$ cat src/rtl/fht_host_seq.sv
// Frame-level host sequencer for the 4-bank radix-2 FHT core.
// Loads one N-point frame into RAM set A in bit-reversed order, starts the
// core, waits for it to finish and streams the results out in natural order
// through a 2-entry output buffer that absorbs downstream backpressure.
module fht_host_seq #(
  parameter int A_BIT = 8,
  parameter int D_BIT = 16
) (
  input  logic             iCLK,
  input  logic             iRESET,
  input  logic [D_BIT-1:0] iDATA,
  input  logic             iDATA_VALID,
  output logic             oDATA_READY,
  output logic [3:0]       oWE_A,
  output logic [A_BIT-1:0] oADDR_WR,
  output logic [D_BIT-1:0] oDATA_WR,
  output logic [A_BIT-1:0] oADDR_RD,
  output logic             oRD_SET,
  input  logic [D_BIT-1:0] iQ_0,
  input  logic [D_BIT-1:0] iQ_1,
  input  logic [D_BIT-1:0] iQ_2,
  input  logic [D_BIT-1:0] iQ_3,
  output logic             oBANK_OWN,
  output logic             oFHT_START,
  input  logic             iFHT_RDY,
  input  logic             iFHT_SRC,
  output logic [D_BIT-1:0] oDATA,
  output logic             oDATA_VALID,
  input  logic             iDATA_READY,
  output logic             oBUSY
);

  localparam int K = A_BIT + 2;
  localparam logic [K-1:0] LAST = '1;

  typedef enum logic [2:0] {IDLE, LOAD, START, RUN, UNLOAD} state_t;

  state_t           state;
  logic [K-1:0]     k_idx;
  logic [K-1:0]     k_rev;
  logic [K-1:0]     o_idx;
  logic [K-1:0]     rd_idx;
  logic             rd_done;
  logic             seen_low;
  logic             load_hs;
  logic             pop;
  logic             issue;
  logic [1:0]       occ;
  logic [1:0]       occ_room;
  logic             vld_p1;
  logic [1:0]       bank_p1;
  logic [D_BIT-1:0] q_p1;
  logic [D_BIT-1:0] buf_head;
  logic [D_BIT-1:0] buf_tail;

  function automatic logic [K-1:0] bitrev(input logic [K-1:0] v);
    logic [K-1:0] r;
    for (int i = 0; i < K; i++) r[i] = v[K-1-i];
    return r;
  endfunction

  assign load_hs     = oDATA_READY & iDATA_VALID;
  assign k_rev       = bitrev(k_idx);
  assign oADDR_RD    = rd_idx[K-1:2];
  assign oDATA       = buf_head;
  assign oDATA_VALID = (occ != 2'd0);
  assign pop         = oDATA_VALID & iDATA_READY;

  // A read may issue only if the slot it will occupy is guaranteed free,
  // counting the entry leaving the buffer this cycle.
  assign occ_room = (occ - {1'b0, pop}) + {1'b0, vld_p1};
  assign issue    = (state == UNLOAD) & ~rd_done & (occ_room < 2'd2);

  // Frame sequencing FSM with registered handshake/ownership outputs.
  always_ff @(posedge iCLK or negedge iRESET) begin
    if (!iRESET) begin
      state       <= IDLE;
      oDATA_READY <= 1'b0;
      oFHT_START  <= 1'b0;
      oBANK_OWN   <= 1'b0;
      oBUSY       <= 1'b0;
      oRD_SET     <= 1'b0;
      seen_low    <= 1'b0;
      k_idx       <= '0;
      o_idx       <= '0;
    end else begin
      case (state)
        IDLE: begin
          state       <= LOAD;
          oDATA_READY <= 1'b1;
          oBUSY       <= 1'b1;
        end
        LOAD: begin
          if (load_hs) begin
            if (k_idx == LAST) begin
              state       <= START;
              oDATA_READY <= 1'b0;
              oFHT_START  <= 1'b1;
              oBANK_OWN   <= 1'b1;
              k_idx       <= '0;
            end else begin
              k_idx <= k_idx + 1'b1;
            end
          end
        end
        START: begin
          oFHT_START <= 1'b0;
          seen_low   <= 1'b0;
          state      <= RUN;
        end
        RUN: begin
          // rdy may still be high right after start; only a low-then-high
          // sequence marks completion.
          if (!iFHT_RDY) begin
            seen_low <= 1'b1;
          end else if (seen_low) begin
            oRD_SET   <= iFHT_SRC;
            oBANK_OWN <= 1'b0;
            state     <= UNLOAD;
          end
        end
        UNLOAD: begin
          if (pop) begin
            if (o_idx == LAST) begin
              state <= IDLE;
              oBUSY <= 1'b0;
              o_idx <= '0;
            end else begin
              o_idx <= o_idx + 1'b1;
            end
          end
        end
        default: state <= IDLE;
      endcase
    end
  end

  // Write port: strobe, address and data registered one cycle after a handshake.
  always_ff @(posedge iCLK or negedge iRESET) begin
    if (!iRESET) begin
      oWE_A    <= 4'd0;
      oADDR_WR <= '0;
      oDATA_WR <= '0;
    end else if (load_hs) begin
      oWE_A    <= 4'd1 << k_rev[1:0];
      oADDR_WR <= k_rev[K-1:2];
      oDATA_WR <= iDATA;
    end else begin
      oWE_A <= 4'd0;
    end
  end

  // Read issue control: natural-order index and one-deep in-flight flag.
  always_ff @(posedge iCLK or negedge iRESET) begin
    if (!iRESET) begin
      rd_idx  <= '0;
      rd_done <= 1'b0;
      vld_p1  <= 1'b0;
    end else begin
      vld_p1 <= issue;
      if (issue) begin
        rd_idx <= rd_idx + 1'b1;
        if (rd_idx == LAST) rd_done <= 1'b1;
      end else if (state != UNLOAD) begin
        rd_done <= 1'b0;
      end
    end
  end

  // Stage p1: bank select travels with the read to match RAM latency.
  always_ff @(posedge iCLK) begin
    if (issue) bank_p1 <= rd_idx[1:0];
  end

  // Pick the returning bank word.
  always_comb begin
    q_p1 = iQ_0;
    case (bank_p1)
      2'd0: q_p1 = iQ_0;
      2'd1: q_p1 = iQ_1;
      2'd2: q_p1 = iQ_2;
      default: q_p1 = iQ_3;
    endcase
  end

  // Two-entry FIFO output buffer; head drives oDATA.
  always_ff @(posedge iCLK or negedge iRESET) begin
    if (!iRESET) begin
      occ      <= 2'd0;
      buf_head <= '0;
      buf_tail <= '0;
    end else begin
      case ({vld_p1, pop})
        2'b10: begin
          if (occ == 2'd0) buf_head <= q_p1;
          else             buf_tail <= q_p1;
          occ <= occ + 2'd1;
        end
        2'b01: begin
          buf_head <= buf_tail;
          occ      <= occ - 2'd1;
        end
        2'b11: begin
          if (occ == 2'd1) begin
            buf_head <= q_p1;
          end else begin
            buf_head <= buf_tail;
            buf_tail <= q_p1;
          end
        end
        default: ;
      endcase
    end
  end

endmodule

$ cat config.mk
export PLATFORM = ihp-sg13g2
export DESIGN_NAME = fht_host_seq
export DESIGN_NICKNAME = d
export VERILOG_FILES = /design/src/rtl/fht_host_seq.sv
export SDC_FILE = /design/constraint.sdc
export NUM_CORES = 1
export LEC_CHECK = 0
export BUFFER_PORTS_ARGS = -buffer_cell sg13g2_buf_4
export CAP_MARGIN = 25
export CORE_ASPECT_RATIO = 0.8
export CORE_MARGIN = 25
export CORE_UTILIZATION = 57
export CTS_BUF_LIST = sg13g2_buf_16
export CTS_CLUSTER_SIZE = 8
export DETAILED_ROUTE_END_ITERATION = 10
export HOLD_SLACK_MARGIN = 0.1
export PLACE_DENSITY = 0.83
export SLEW_MARGIN = 20
export SYNTH_ARGS = -nofsm -noshare
export SYNTH_HDL_FRONTEND = slang
export SYNTH_SLANG_ARGS = --single-unit
$ cat constraint.sdc
create_clock -name iCLK -period 2.4 [get_ports iCLK]
set_input_delay 0.24 -clock iCLK [delete_from_list [all_inputs] [get_ports iCLK]]
set_output_delay 0.24 -clock iCLK [all_outputs]
set_load 0.01 [all_outputs]
After elaboration in Yosys (flattened, before gate mapping)
Index checks and enable logic that the tools add are counted.
Word-level totals
  flip-flop bits (word level): 105
  output and inout port bits: 58
  word-level logic and storage cells: 118
  input bits: 86
Operators by class
  $lt $le $gt $ge: 1
  shifts and indexed selects: 1
  add/subtract/negate cells: 7
  multiplexer cells: 35
  reduce and logical (&&, ||, !) cells: 25
  bitwise gates (word level): 5
  equality and inequality tests: 25
Operators with widths (number)
  $pmux W16 S3: 2
  $mux W16: 4
  $pmux W16 S2: 1
  $add A10 B1 Y10 const B: 3
  $eq A10 B10 Y1 const B: 3
  $mux W10: 2
  $mux W3: 6
  $ne A2 B2 Y1 const B: 9
  $reduce_bool A2 Y1: 9
  $pmux W3 S5: 1
  $reduce_and A3 Y1: 5
  $mux W1: 12
  $pmux W1 S2: 5
  $reduce_and A2 Y1: 5
  $eq A2 B1 Y1 const B: 3
  $eq A2 B2 Y1 const B: 3
  $eq A3 B2 Y1 const B: 2
  $reduce_and A6 Y1: 1
  $reduce_and A5 Y1: 1
  $and A1 B1 Y1: 4
  $logic_not A2 Y1: 2
  $mux W4: 1
  $ne A2 B1 Y1 const B: 2
  $pmux W2 S2: 1
  12 further kinds: 12

Longest topological paths before layout
Gate-level depths: netlist of run 1.
  depth after elaboration: 8
  depth in mapped cells: 8

Worst setup path before layout of run 1
Ideal clock, no wire load.
  path type: input to register
  start: in iDATA_READY
  end: reg o_idx[5]
  slack: 1295 ps
  data arrival time: 983 ps
  buffers on the path: 2
  required time: 2278 ps
  stages: 7
  path through: buf_2 -> o21ai_1 -> nor3_2 -> and3_1 -> buf_8 -> nand4_1 -> xnor2_1
On the way
  longest elaborated chain between the ends: 2
Ends and longest elaborated chain
  start: declaration: RTL line 29  | input logic iDATA_READY,
  $and A1 B1 Y1: RTL line 67  | assign pop = oDATA_VALID & iDATA_READY;
  $reduce_and A2 Y1 (no source line)
  end signal: assignment: RTL line 129  | o_idx <= o_idx + 1'b1;
  end: declaration: RTL line 41  | logic [K-1:0] o_idx;
No other way between the ends.
A chain may end at the register's enable or synchronous reset.

Worst setup path after layout of run 1
  start: reg vld_p1
  end: reg rd_idx[4]
On the way
  longest elaborated chain between the ends: 3
Ends and longest elaborated chain
  start: declaration: RTL line 50  | logic vld_p1;
  start signal: assignment: RTL line 160  | vld_p1 <= issue;
  $add A2 B1 Y2: RTL line 71  | assign occ_room = (occ - {1'b0, pop}) + {1'b0, vld_p1};
  $lt A2 B2 Y1: RTL line 72  | assign issue = (state == UNLOAD) & ~rd_done & (occ_room < 2'd2);
  $and A1 B1 Y1: RTL line 72
  end signal: assignment: RTL line 162  | rd_idx <= rd_idx + 1'b1;
  end: declaration: RTL line 42  | logic [K-1:0] rd_idx;
No other way between the ends.

==> results of run 1 <==
-- worst max-delay path by stage --
stage	cells after the start	slack [ps]	endpoint	startpoint
after floorplan	7	1300	o_idx[5]	iDATA_READY
after global placement	5	1060	buf_tail[11]	iDATA_READY
after detailed placement	5	1040	buf_tail[8]	iDATA_READY
after CTS	6	1090	rd_idx[4]	vld_p1
after global routing	6	950	rd_idx[4]	vld_p1
final	6	1080	rd_idx[4]	vld_p1
-- kinds of logic after synthesis --
family,count (synthesis)
muxes,59
buffers and inverters,61
xor gates and xnor gates,31
and+or+nand+nor,92
other,1
AOI/OAI and AO/OA,52
DFF,105
-- synthesized netlist by cell type, drive strengths merged --
cell / number / area, um2
buf: 34 / 343
mux4: 16 / 610
a21o: 1 / 12.7
and3: 2 / 25.4
nand4: 6 / 65.3
dfrbpq: 105 / 5140
nand3b: 3 / 38.1
and4: 4 / 58.1
a21oi: 25 / 238
tiehi: 1 / 7.26
inv: 27 / 149
mux2: 43 / 780
a22oi: 18 / 195
or2: 2 / 18.1
and2: 6 / 54.4
nor4: 1 / 21.8
nor2b: 5 / 45.4
nor3: 7 / 70.8
xor2: 7 / 102
nand3: 14 / 127
o21ai: 8 / 72.6
nor2: 5 / 36.3
nand2: 31 / 229
xnor2: 24 / 348
nand2b: 6 / 54.4
-- registers in the layout, indices dropped and copies added (netlist names) --
name / cells
oDATA_READY: 1
state: 3
vld_p1: 1
occ: 2
oWE_A: 4
rd_idx: 10
o_idx: 10
k_idx: 10
bank_p1: 2
oADDR_WR: 8
oBANK_OWN: 1
rd_done: 1
oBUSY: 1
buf_tail: 16
oDATA: 16
oDATA_WR: 16
oFHT_START: 1
oRD_SET: 1
seen_low: 1
-- power by group through the flow --
| stage | clock [mW] | combinational [mW] | sequential [mW] |
|---|---|---|---|
| floorplan | 0 | 0.135 | 2.66 |
| global placement | 0 | 0.419 | 2.66 |
| detailed placement | 0 | 0.430 | 2.66 |
| CTS | 1.54 | 0.435 | 2.65 |
| global route | 1.60 | 0.463 | 2.66 |
| finish | 1.52 | 0.426 | 2.64 |
-- per-layer routing --
layer | up-vias | track usage | wire [um]
Metal5 | - | 0 | 0
Metal4 | 0 | 0 | 226
Metal3 | 42 | 0.121 | 7730
Metal2 | 1597 | 0.219 | 10400
Metal1 | 1831 | - | -
-- area by class of cell --
type	count	area share
repair buffers	182	0.202
inverters	27	0.0127
clock buffers	17	0.0660
multi-input cells	234	0.274
flip-flops and latches	105	0.440
clock inverters	7	0.00326
tie cells	2	0.00124
-- worst reg2reg max path, delay by kind of cell (launching register included) --
family                    cells  stage delay, ps
AOI/OAI and AO/OA             1             150
muxes                         1             200
buffers and inverters         1             210
xor gates and xnor gates      1             110
and+or+nand+nor               2             310
DFF                           1             220
-- per-stage QoR --
stage / hold WS [ps] / std cells
4_1_cts: 201 / 574
5_1_grt: 196 / 574
6_report: 216 / 574
2_1_floorplan: 259 / 402
3_5_place_dp: 277 / 550
3_3_place_gp: 268 / 550
==> results.ini, run 1 <==
[status]
status=complete, but fails checks
violations=fanout limit

[timing]
setup_tns_ps=0
worst_pin_slew_ps=415
clock.fmax_mhz=757
min_period_ps=1320
hold_viol=0
final_max_slew_viol_count=0
max-slew-margin-rel=0.835
worst_slack_ps=1080
drv_fanout=1
rsz0062_at_grt=false
setup_viol=0
fin_crit_sh=0.551
fin_skew_ps=9.60

[clock_network]
holdBufCountCts=0
cts_setup_buffers=0
clk_latency_ps=220
cts_tree=done
cts.sinks=105
htree_levels=4
root_buffer=buf_16
cts_buffers=17
cts_buffer_depth=2
cts_resized=0
clk_pin_slew_worst_paths_ps=30

[floorplanning]
fp.dieH_um=161
fp.dieArea_um2=30600
io_pins=144
tapCellCount=0
core-area_um2=15200
start_util=0.582
die_w_um=189
placementRows=29

[yosys]
synth.distinct_cells=32
avgSynthCellArea_um2=22.1
yosys.area_share.simple=0.0954
syn_area_um2=8850
synth_mux_area_frac=0.157
synth-seq-area-share=0.582
synth_xor_area_frac=0.0509
syn_inst=401
synth_compound_area_frac=0.0586
ys_warn_count=1
synth_comb_area_leader=multiplexers
synth_seq_cells=105

[final_layout]
nNetsFinal=655
fill_cells=552
drive_gt1_frac=0.291
register_area_um2=5140
synthToLayoutAreaGrowth_pct=32.0
n_antenna_cell=0
multi_input_area_um2=3200
layout_commonest_cell=buf_4
final_util=0.768
final_cell_mix=buf_4, dfrbpq_1, mux2_1
fin_area_um2=11700

[power]
comb_power_share=0.093
p_leak_nw=337
pwr_density_cell_nw_per_um2=393
p_switching_mw=0.735
sw_frac_of_total=0.160
p_int_mw=3.86
clock_power_share=0.331
seqPwrFrac=0.576
ir_worst_vdd_mv=4.09
finalPower_mw=4.59

[critical_path]
cp_data_arrival_time_ps=1410
r2r_slack_ps=1080
r2r-start=vld_p1
cp-start-kind=flop
cp_num_buf_inv=1
cp.required_ps=2490
slowest_delay_ps=220
critPathSlowestCell=dfrbpq_1
cp_max_fo=7
r2r.worst_path.cells=6
critical_path_class=flop to flop
r2r_end=rd_idx[4]
endpoint_kind=flop
path_delay_family=simple AND/OR/NAND/NOR gates
path_cells=nor2b_1 -> mux2_1 -> a21oi_2 -> buf_1 -> nand4_1 -> xnor2_1

[place]
place_ws_ps=1040
hpwl_um=14700
gp_congestion=0.554
placed_area_um2=10900
buffer_ports.inserted=143

[min_path]
holdPathStages=2
min_from=iDATA[15]
hold_class=input port to flop
hold_path_end=oDATA_WR[15]

[job]
maxCapViolCount=0

[route]
detail_route.wl_per_cell_um=32.1
post_drt_via_cell_ratio=6.05
drt_first_pass_iters=5
wirelength_um=18400
ant_nets=0
vias=3470
route.detailed.drc=0
detail_route.iter0.violations=200

[global_routing]
grt_max_degree=17
grt_usage=0.0820
antenna_found_initial=0
gr-total-overflow=0
grt_pass1_wl_um=28200
grt_pass1_vias=3805

No activity file was read; power rests on OpenSTA's default activity.
==> inputs of run 2 (changes only) <==
--- a/config.mk
+++ b/config.mk
@@ -5,16 +5,17 @@
 export SDC_FILE = /design/constraint.sdc
 export NUM_CORES = 1
 export LEC_CHECK = 0
+export ABC_AREA = 1
 export BUFFER_PORTS_ARGS = -buffer_cell sg13g2_buf_4
 export CAP_MARGIN = 25
 export CORE_ASPECT_RATIO = 0.8
 export CORE_MARGIN = 25
-export CORE_UTILIZATION = 57
+export CORE_UTILIZATION = 48
 export CTS_BUF_LIST = sg13g2_buf_16
 export CTS_CLUSTER_SIZE = 8
 export DETAILED_ROUTE_END_ITERATION = 10
 export HOLD_SLACK_MARGIN = 0.1
-export PLACE_DENSITY = 0.83
+export PLACE_DENSITY = 0.74
 export SLEW_MARGIN = 20
 export SYNTH_ARGS = -nofsm -noshare
 export SYNTH_HDL_FRONTEND = slang
==> constraint.sdc (replaced) <==
create_clock -name iCLK -period 1.2 [get_ports iCLK]
set_input_delay 0.12 -clock iCLK [delete_from_list [all_inputs] [get_ports iCLK]]
set_output_delay 0.12 -clock iCLK [all_outputs]
set_load 0.01 [all_outputs]
==> run 2 against run 1 <==
Synthesized cell count increased by 22%. Via count increased by 20%. Power increased to 3.0 times the previous value. Clock skew increased by 3.3 ps. The run still ends with fanout limit unresolved. Clock power increased by 100%. Hold slack got worse by 66 ps. Die area increased by 13%. Global-route usage decreased by 0.33 points. Combinational power increased to 8.8 times the previous value. Register-to-register slack got worse by 1000 ps.
==> results.ini, run 2 <==
[status]
status=complete, but fails checks
violations=fanout limit

[yosys]
synth_most_common_cell=dfrbpq_1
synthTopCellsByArea=dfrbpq_1, nand2_1, mux2_1, a22oi_1, xnor2_1
synth_mux_area_frac=0.0677
avgSynthCellArea_um2=18.1
syn_area_um2=8850
synth.distinct_cells=31
ys_warn_count=1
post-synth-top-area-fraction=0.581
synthFlopType=dfrbpq_1
synth_top_area_cell=dfrbpq_1
synth-seq-area-share=0.581
ys_top_cells_by_count=dfrbpq_1, nand2_1, inv_1
synth_seq_cells=105
synth_comb_area_leader=simple AND/OR/NAND/NOR gates
synth_xor_area_frac=0.0492
syn_inst=488
synth_compound_area_frac=0.0860
yosys.area_share.simple=0.158

[critical_path]
cp_max_fo=7
cp-start-kind=flop
r2r.worst_path.cells=8
r2r-start=occ[1]
endpoint_kind=flop
cp.required_ps=1290
cp.depth=8
cp_num_buf_inv=2
cp_common_cell=o21ai_1
slowest_delay_ps=200
cp_data_arrival_time_ps=1230
critPathSlowestCell=dfrbpq_2
cp-startpoint=occ[1]
r2r_slack_ps=60
path_delay_family=simple AND/OR/NAND/NOR gates
critical_path_class=flop to flop
r2r_end=rd_idx[3]
path_cells=nor2_2 -> nor3_2 -> o21ai_1 -> nand2_2 -> nor2b_2 -> buf_4 -> inv_2 -> o21ai_1

[power]
pwr_density_cell_nw_per_um2=1090
seqPwrFrac=0.502
p_switching_mw=3.30
clock_power_share=0.224
ir_worst_vdd_mv=9.63
p_int_mw=10.3
p_leak_nw=439
sw_frac_of_total=0.242
comb_power_share=0.274

[timing]
final_max_slew_viol_count=0
fin_crit_sh=0.951
min_period_ps=1140
fin_skew_ps=12.9
rsz0062_at_grt=true
worst_slack_ps=59.0
max-slew-margin-rel=0.906
worst_pin_slew_ps=235
clock.fmax_mhz=876
hold_viol=0
drv_fanout=1
setup_viol=0

[route]
wirelength_um=20100
drt_first_pass_iters=4
route.metal4.wl_um=430
vias=4147
detail_route.iter0.violations=181
route.detailed.drc=0
highest-signal-layer=Metal5
detail_route.wl_per_cell_um=27.8
post_drt_via_cell_ratio=5.74
metal2_length_um=11500
ant_nets=0
metal3_length_um=8150

[clock_network]
root_buffer=buf_16
cts_buffer_depth=2
htree_levels=4
cts_tree=done
clk_pin_slew_worst_paths_ps=30
cts.sinks=105
clk_latency_ps=220
cts_buffers=17

[global_routing]
grt_usage=0.0787
grt_max_degree=17
grt_pass1_vias=4415
gr-total-overflow=0
grt_pass1_wl_um=30800
antenna_found_initial=0

[min_path]
holdPathStages=4
hold_class=input port to flop
hold_path_end=seen_low
min_from=iFHT_RDY

[final_layout]
drive_gt1_frac=0.293
synthToLayoutAreaGrowth_pct=41.0
n_antenna_cell=0
fin_area_um2=12500
layout_commonest_cell=buf_4
nNetsFinal=804
final_util=0.704
fill_cells=779
final_cell_mix=buf_4, dfrbpq_1, nand2_1

[place]
hpwl_um=15700
placed_area_um2=11300
buffer_ports.inserted=143
place_ws_ps=10.8
gp_congestion=0.557

[floorplanning]
start_util=0.500
io_pins=144
fp.dieArea_um2=34600
placementRows=31
fp.dieH_um=171
die_w_um=202
tapCellCount=0
core-area_um2=17700

[job]
maxCapViolCount=0

## run 2: cell types whose count changed after synthesis, moves of 7 or more
cell / previous run / this run
nand2_1: 30 / 87
nor2_2: 0 / 9
nand2_2: 1 / 9
a22oi_1: 18 / 38
nand3_1: 14 / 23
mux4_1: 16 / 0
mux2_1: 43 / 33
buf_2: 13 / 2
inv_1: 26 / 50
o21ai_1: 8 / 17
nor2_1: 5 / 12
## run 2: cells by family (layout without fill, tap and decap cells)
group / Yosys count / count (layout)
flops: 105 / 105
simple gates: 165 / 165
xor+xnor: 30 / 30
mux: 33 / 33
other cells: 1 / 2
buf+inv: 78 / 312
compound gates: 76 / 76
## run 2: final cells by class
class	instances	area [um2]	share of cell area
repair buffers	235	2980	0.239
multi-input cells	304	3220	0.258
tie cells	2	14.5	0.00116
clock buffers	17	771	0.0618
flip-flops and latches	105	5150	0.413
clock inverters	7	38.1	0.00305
inverters	53	298	0.0239
## run 2: power groups by stage
| stage | clock network [mW] | registers, mW | logic, mW |
|---|---|---|---|
| after global placement | 0 | 6.81 | 3.57 |
| after global routing | 3.22 | 6.93 | 4.13 |
| after detailed placement | 0 | 6.84 | 3.66 |
| after floorplan | 0 | 6.90 | 1.70 |
| after CTS | 3.09 | 6.82 | 3.74 |
| final | 3.05 | 6.83 | 3.73 |
## run 2: timing repair
item | CTS | global route
pin swaps | 1 | 16
setup buffers | 0 | 8
hold buffers | 18 | 0
endpoints found under the setup margin | 3 | 17
gates resized for setup | 3 | 8
hold endpoints to repair | 18 | 0
## run 2: worst max-delay path by stage
stage / to
after floorplan: k_idx[7]
after global placement: rd_idx[1]
after detailed placement: rd_idx[1]
after CTS: oBUSY
after global routing: oBANK_OWN
final: rd_idx[3]
## run 2: metrics by stage
| step | instances | hold WS [ps] | TNS (ps) | power, mW |
|---|---|---|---|---|
| after detailed placement | 673 | 270 | 0 | 10.5 |
| after floorplan | 489 | 217 | 0 | 8.59 |
| after global routing | 723 | 153 | -42.8 | 14.3 |
| after CTS | 715 | 134 | 0 | 13.6 |
| after global placement | 673 | 267 | 0 | 10.4 |
| final | 723 | 150 | 0 | 13.6 |
## run 2: layer usage
| metal | GRT usage | vias to the layer above |
|---|---|---|
| Metal3 | 0.113 | 52 |
| Metal5 | 0 | - |
| Metal4 | 0.00207 | 2 |
| Metal2 | 0.213 | 1926 |
| Metal1 | - | 2167 |
## run 2: worst register-to-register path, delay by kind of cell, from the launching register on
family,cells,stage delay [ps]
AO/OA/AOI/OAI,2,230
buffers and inverters,2,180
flip-flops,1,200
AND/OR/NAND/NOR,4,400
==> inputs of run 3 (changes only) <==
--- a/config.mk
+++ b/config.mk
@@ -10,12 +10,12 @@
 export CAP_MARGIN = 25
 export CORE_ASPECT_RATIO = 0.8
 export CORE_MARGIN = 25
-export CORE_UTILIZATION = 48
+export CORE_UTILIZATION = 57
 export CTS_BUF_LIST = sg13g2_buf_16
 export CTS_CLUSTER_SIZE = 8
 export DETAILED_ROUTE_END_ITERATION = 10
 export HOLD_SLACK_MARGIN = 0.1
-export PLACE_DENSITY = 0.74
+export PLACE_DENSITY = 0.83
 export SLEW_MARGIN = 20
 export SYNTH_ARGS = -nofsm -noshare
 export SYNTH_HDL_FRONTEND = slang
==> constraint.sdc (replaced) <==
create_clock -name iCLK -period 1.4 [get_ports iCLK]
set_input_delay 0.14 -clock iCLK [delete_from_list [all_inputs] [get_ports iCLK]]
set_output_delay 0.14 -clock iCLK [all_outputs]
set_load 0.01 [all_outputs]
==> run 3 against run 2 <==
The flow still finishes with violations (fanout limit). Via count is 3.0% lower. Die area is 12% lower. Utilization up 8.3 points. Sequential power decreased by 14%. Combinational power is 18% lower. Flip-flop and latch count unchanged. Design area decreased by 4.1%. First-iteration DRC count is 19% higher. Critical path type unchanged. Largest cell class unchanged. Highest routed layer unchanged.
==> results.ini, run 3 (synthesis results as in run 2) <==
[place]
gp_congestion=0.597
place_ws_ps=71.5
placed_area_um2=11100
buffer_ports.inserted=143
hpwl_um=15700

[critical_path]
path_delay_family=simple AND/OR/NAND/NOR gates
cp_max_fo=6
critical_path_class=flop to flop
path_cells=nor2_2 -> nor3_2 -> xnor2_1 -> nand2_1 -> nand2_2 -> nor2b_2 -> buf_2 -> nand2_1 -> nand2_1 -> nand2_1
cp_common_cell=nand2_1
cp.required_ps=1490
r2r_slack_ps=100
critPathSlowestCell=dfrbpq_1
cp_data_arrival_time_ps=1390
cp-start-kind=flop
slowest_delay_ps=230
endpoint_kind=flop
cp_num_buf_inv=1

[clock_network]
clk_pin_slew_worst_paths_ps=30
htree_levels=4
root_buffer=buf_16
cts_tree=done
clk_latency_ps=210
cts.sinks=105
cts_buffer_depth=2
cts_buffers=17
cts_resized=0

[global_routing]
grt_max_degree=17
grt_pass1_wl_um=29400
antenna_found_initial=0
grt_usage=0.0835
gr-total-overflow=0
grt_pass1_vias=4247

[timing]
fin_skew_ps=4.66
rsz0062_at_grt=false
setup_viol=0
clock.fmax_mhz=769
fin_crit_sh=0.929
worst_pin_slew_ps=263
final_max_slew_viol_count=0
max-slew-margin-rel=0.895
min_period_ps=1300
hold_viol=0
drv_fanout=1
setup_tns_ps=0
worst_slack_ps=100

[final_layout]
fill_cells=591
synthToLayoutAreaGrowth_pct=35.2
final_cell_mix=buf_4, dfrbpq_1, nand2_1
multi_input_area_um2=3190
register_area_um2=5140
fin_area_um2=12000
final_util=0.787
drive_gt1_frac=0.285
nNetsFinal=766
n_antenna_cell=0
layout_commonest_cell=buf_4

[floorplanning]
die_w_um=189
tapCellCount=0
fp.dieArea_um2=30600
placementRows=29
fp.dieH_um=161
io_pins=144
core-area_um2=15200
start_util=0.582

[power]
p_leak_nw=312
ir_worst_vdd_mv=16.2
pwr_density_cell_nw_per_um2=962

[route]
drt_first_pass_iters=4
post_drt_via_cell_ratio=5.87
ant_nets=0
detail_route.wl_per_cell_um=27.7
route.detailed.drc=0
detail_route.iter0.violations=216
vias=4022
wirelength_um=19000

[status]
status=complete, but fails checks
violations=fanout limit

[job]
maxCapViolCount=0

[min_path]
hold_class=input port to flop

-- run 3: changes by cell type in the layout (fill, tap and decap cells not counted), sizes merged --
cell         before  now
buf             234  213
dlygate4sd3      18    1
-- run 3: layout make-up --
class | count | area share
clock buffer | 17 | 0.0644
clock inverter | 7 | 0.00318
inverter | 53 | 0.0249
multi-input combinational | 304 | 0.267
sequential | 105 | 0.430
tie | 2 | 0.00121
timing repair buffer | 197 | 0.210
-- run 3: path summary, 6_finish.rpt --
check,startpoint,to,cells past startpoint
max,occ[0],rd_idx[1],10
min,iDATA[9],oDATA_WR[9],2
max reg2reg,occ[0],rd_idx[1],10
min reg2reg,o_idx[9],o_idx[9],1
max in group asynchronous,iRESET,oDATA[12],3
min in group asynchronous,iRESET,state[0],1
-- run 3: per-layer routing --
layer,GRT usage,routed length (um),up-vias
Metal3,0.131,8360,75
Metal5,0,24,-
Metal2,0.211,10200,1855
Metal1,-,-,2089
Metal4,0.00161,419,3
-- run 3: where the power goes --
part | internal, mW | switching [mW]
Clock | 1.77 | 0.847
Combinational | 1.51 | 1.53
Sequential | 5.45 | 0.412
Total | 8.73 | 2.79
-- run 3: what timing repair did --
action                     4_1_cts  5_1_grt
setup endpoints to repair        0        7
hold endpoints to repair         0        1
hold buffers                     0        1
setup buffers                    0        1
-- run 3: metrics by stage --
step                      power, mW  hold slack (ps)  instances
after floorplan                7.37              237        489
after global placement         8.80              270        659
after detailed placement       8.92              270        659
after CTS                      11.6              105        683
after global routing           12.0              100        685
final                          11.5              120        685
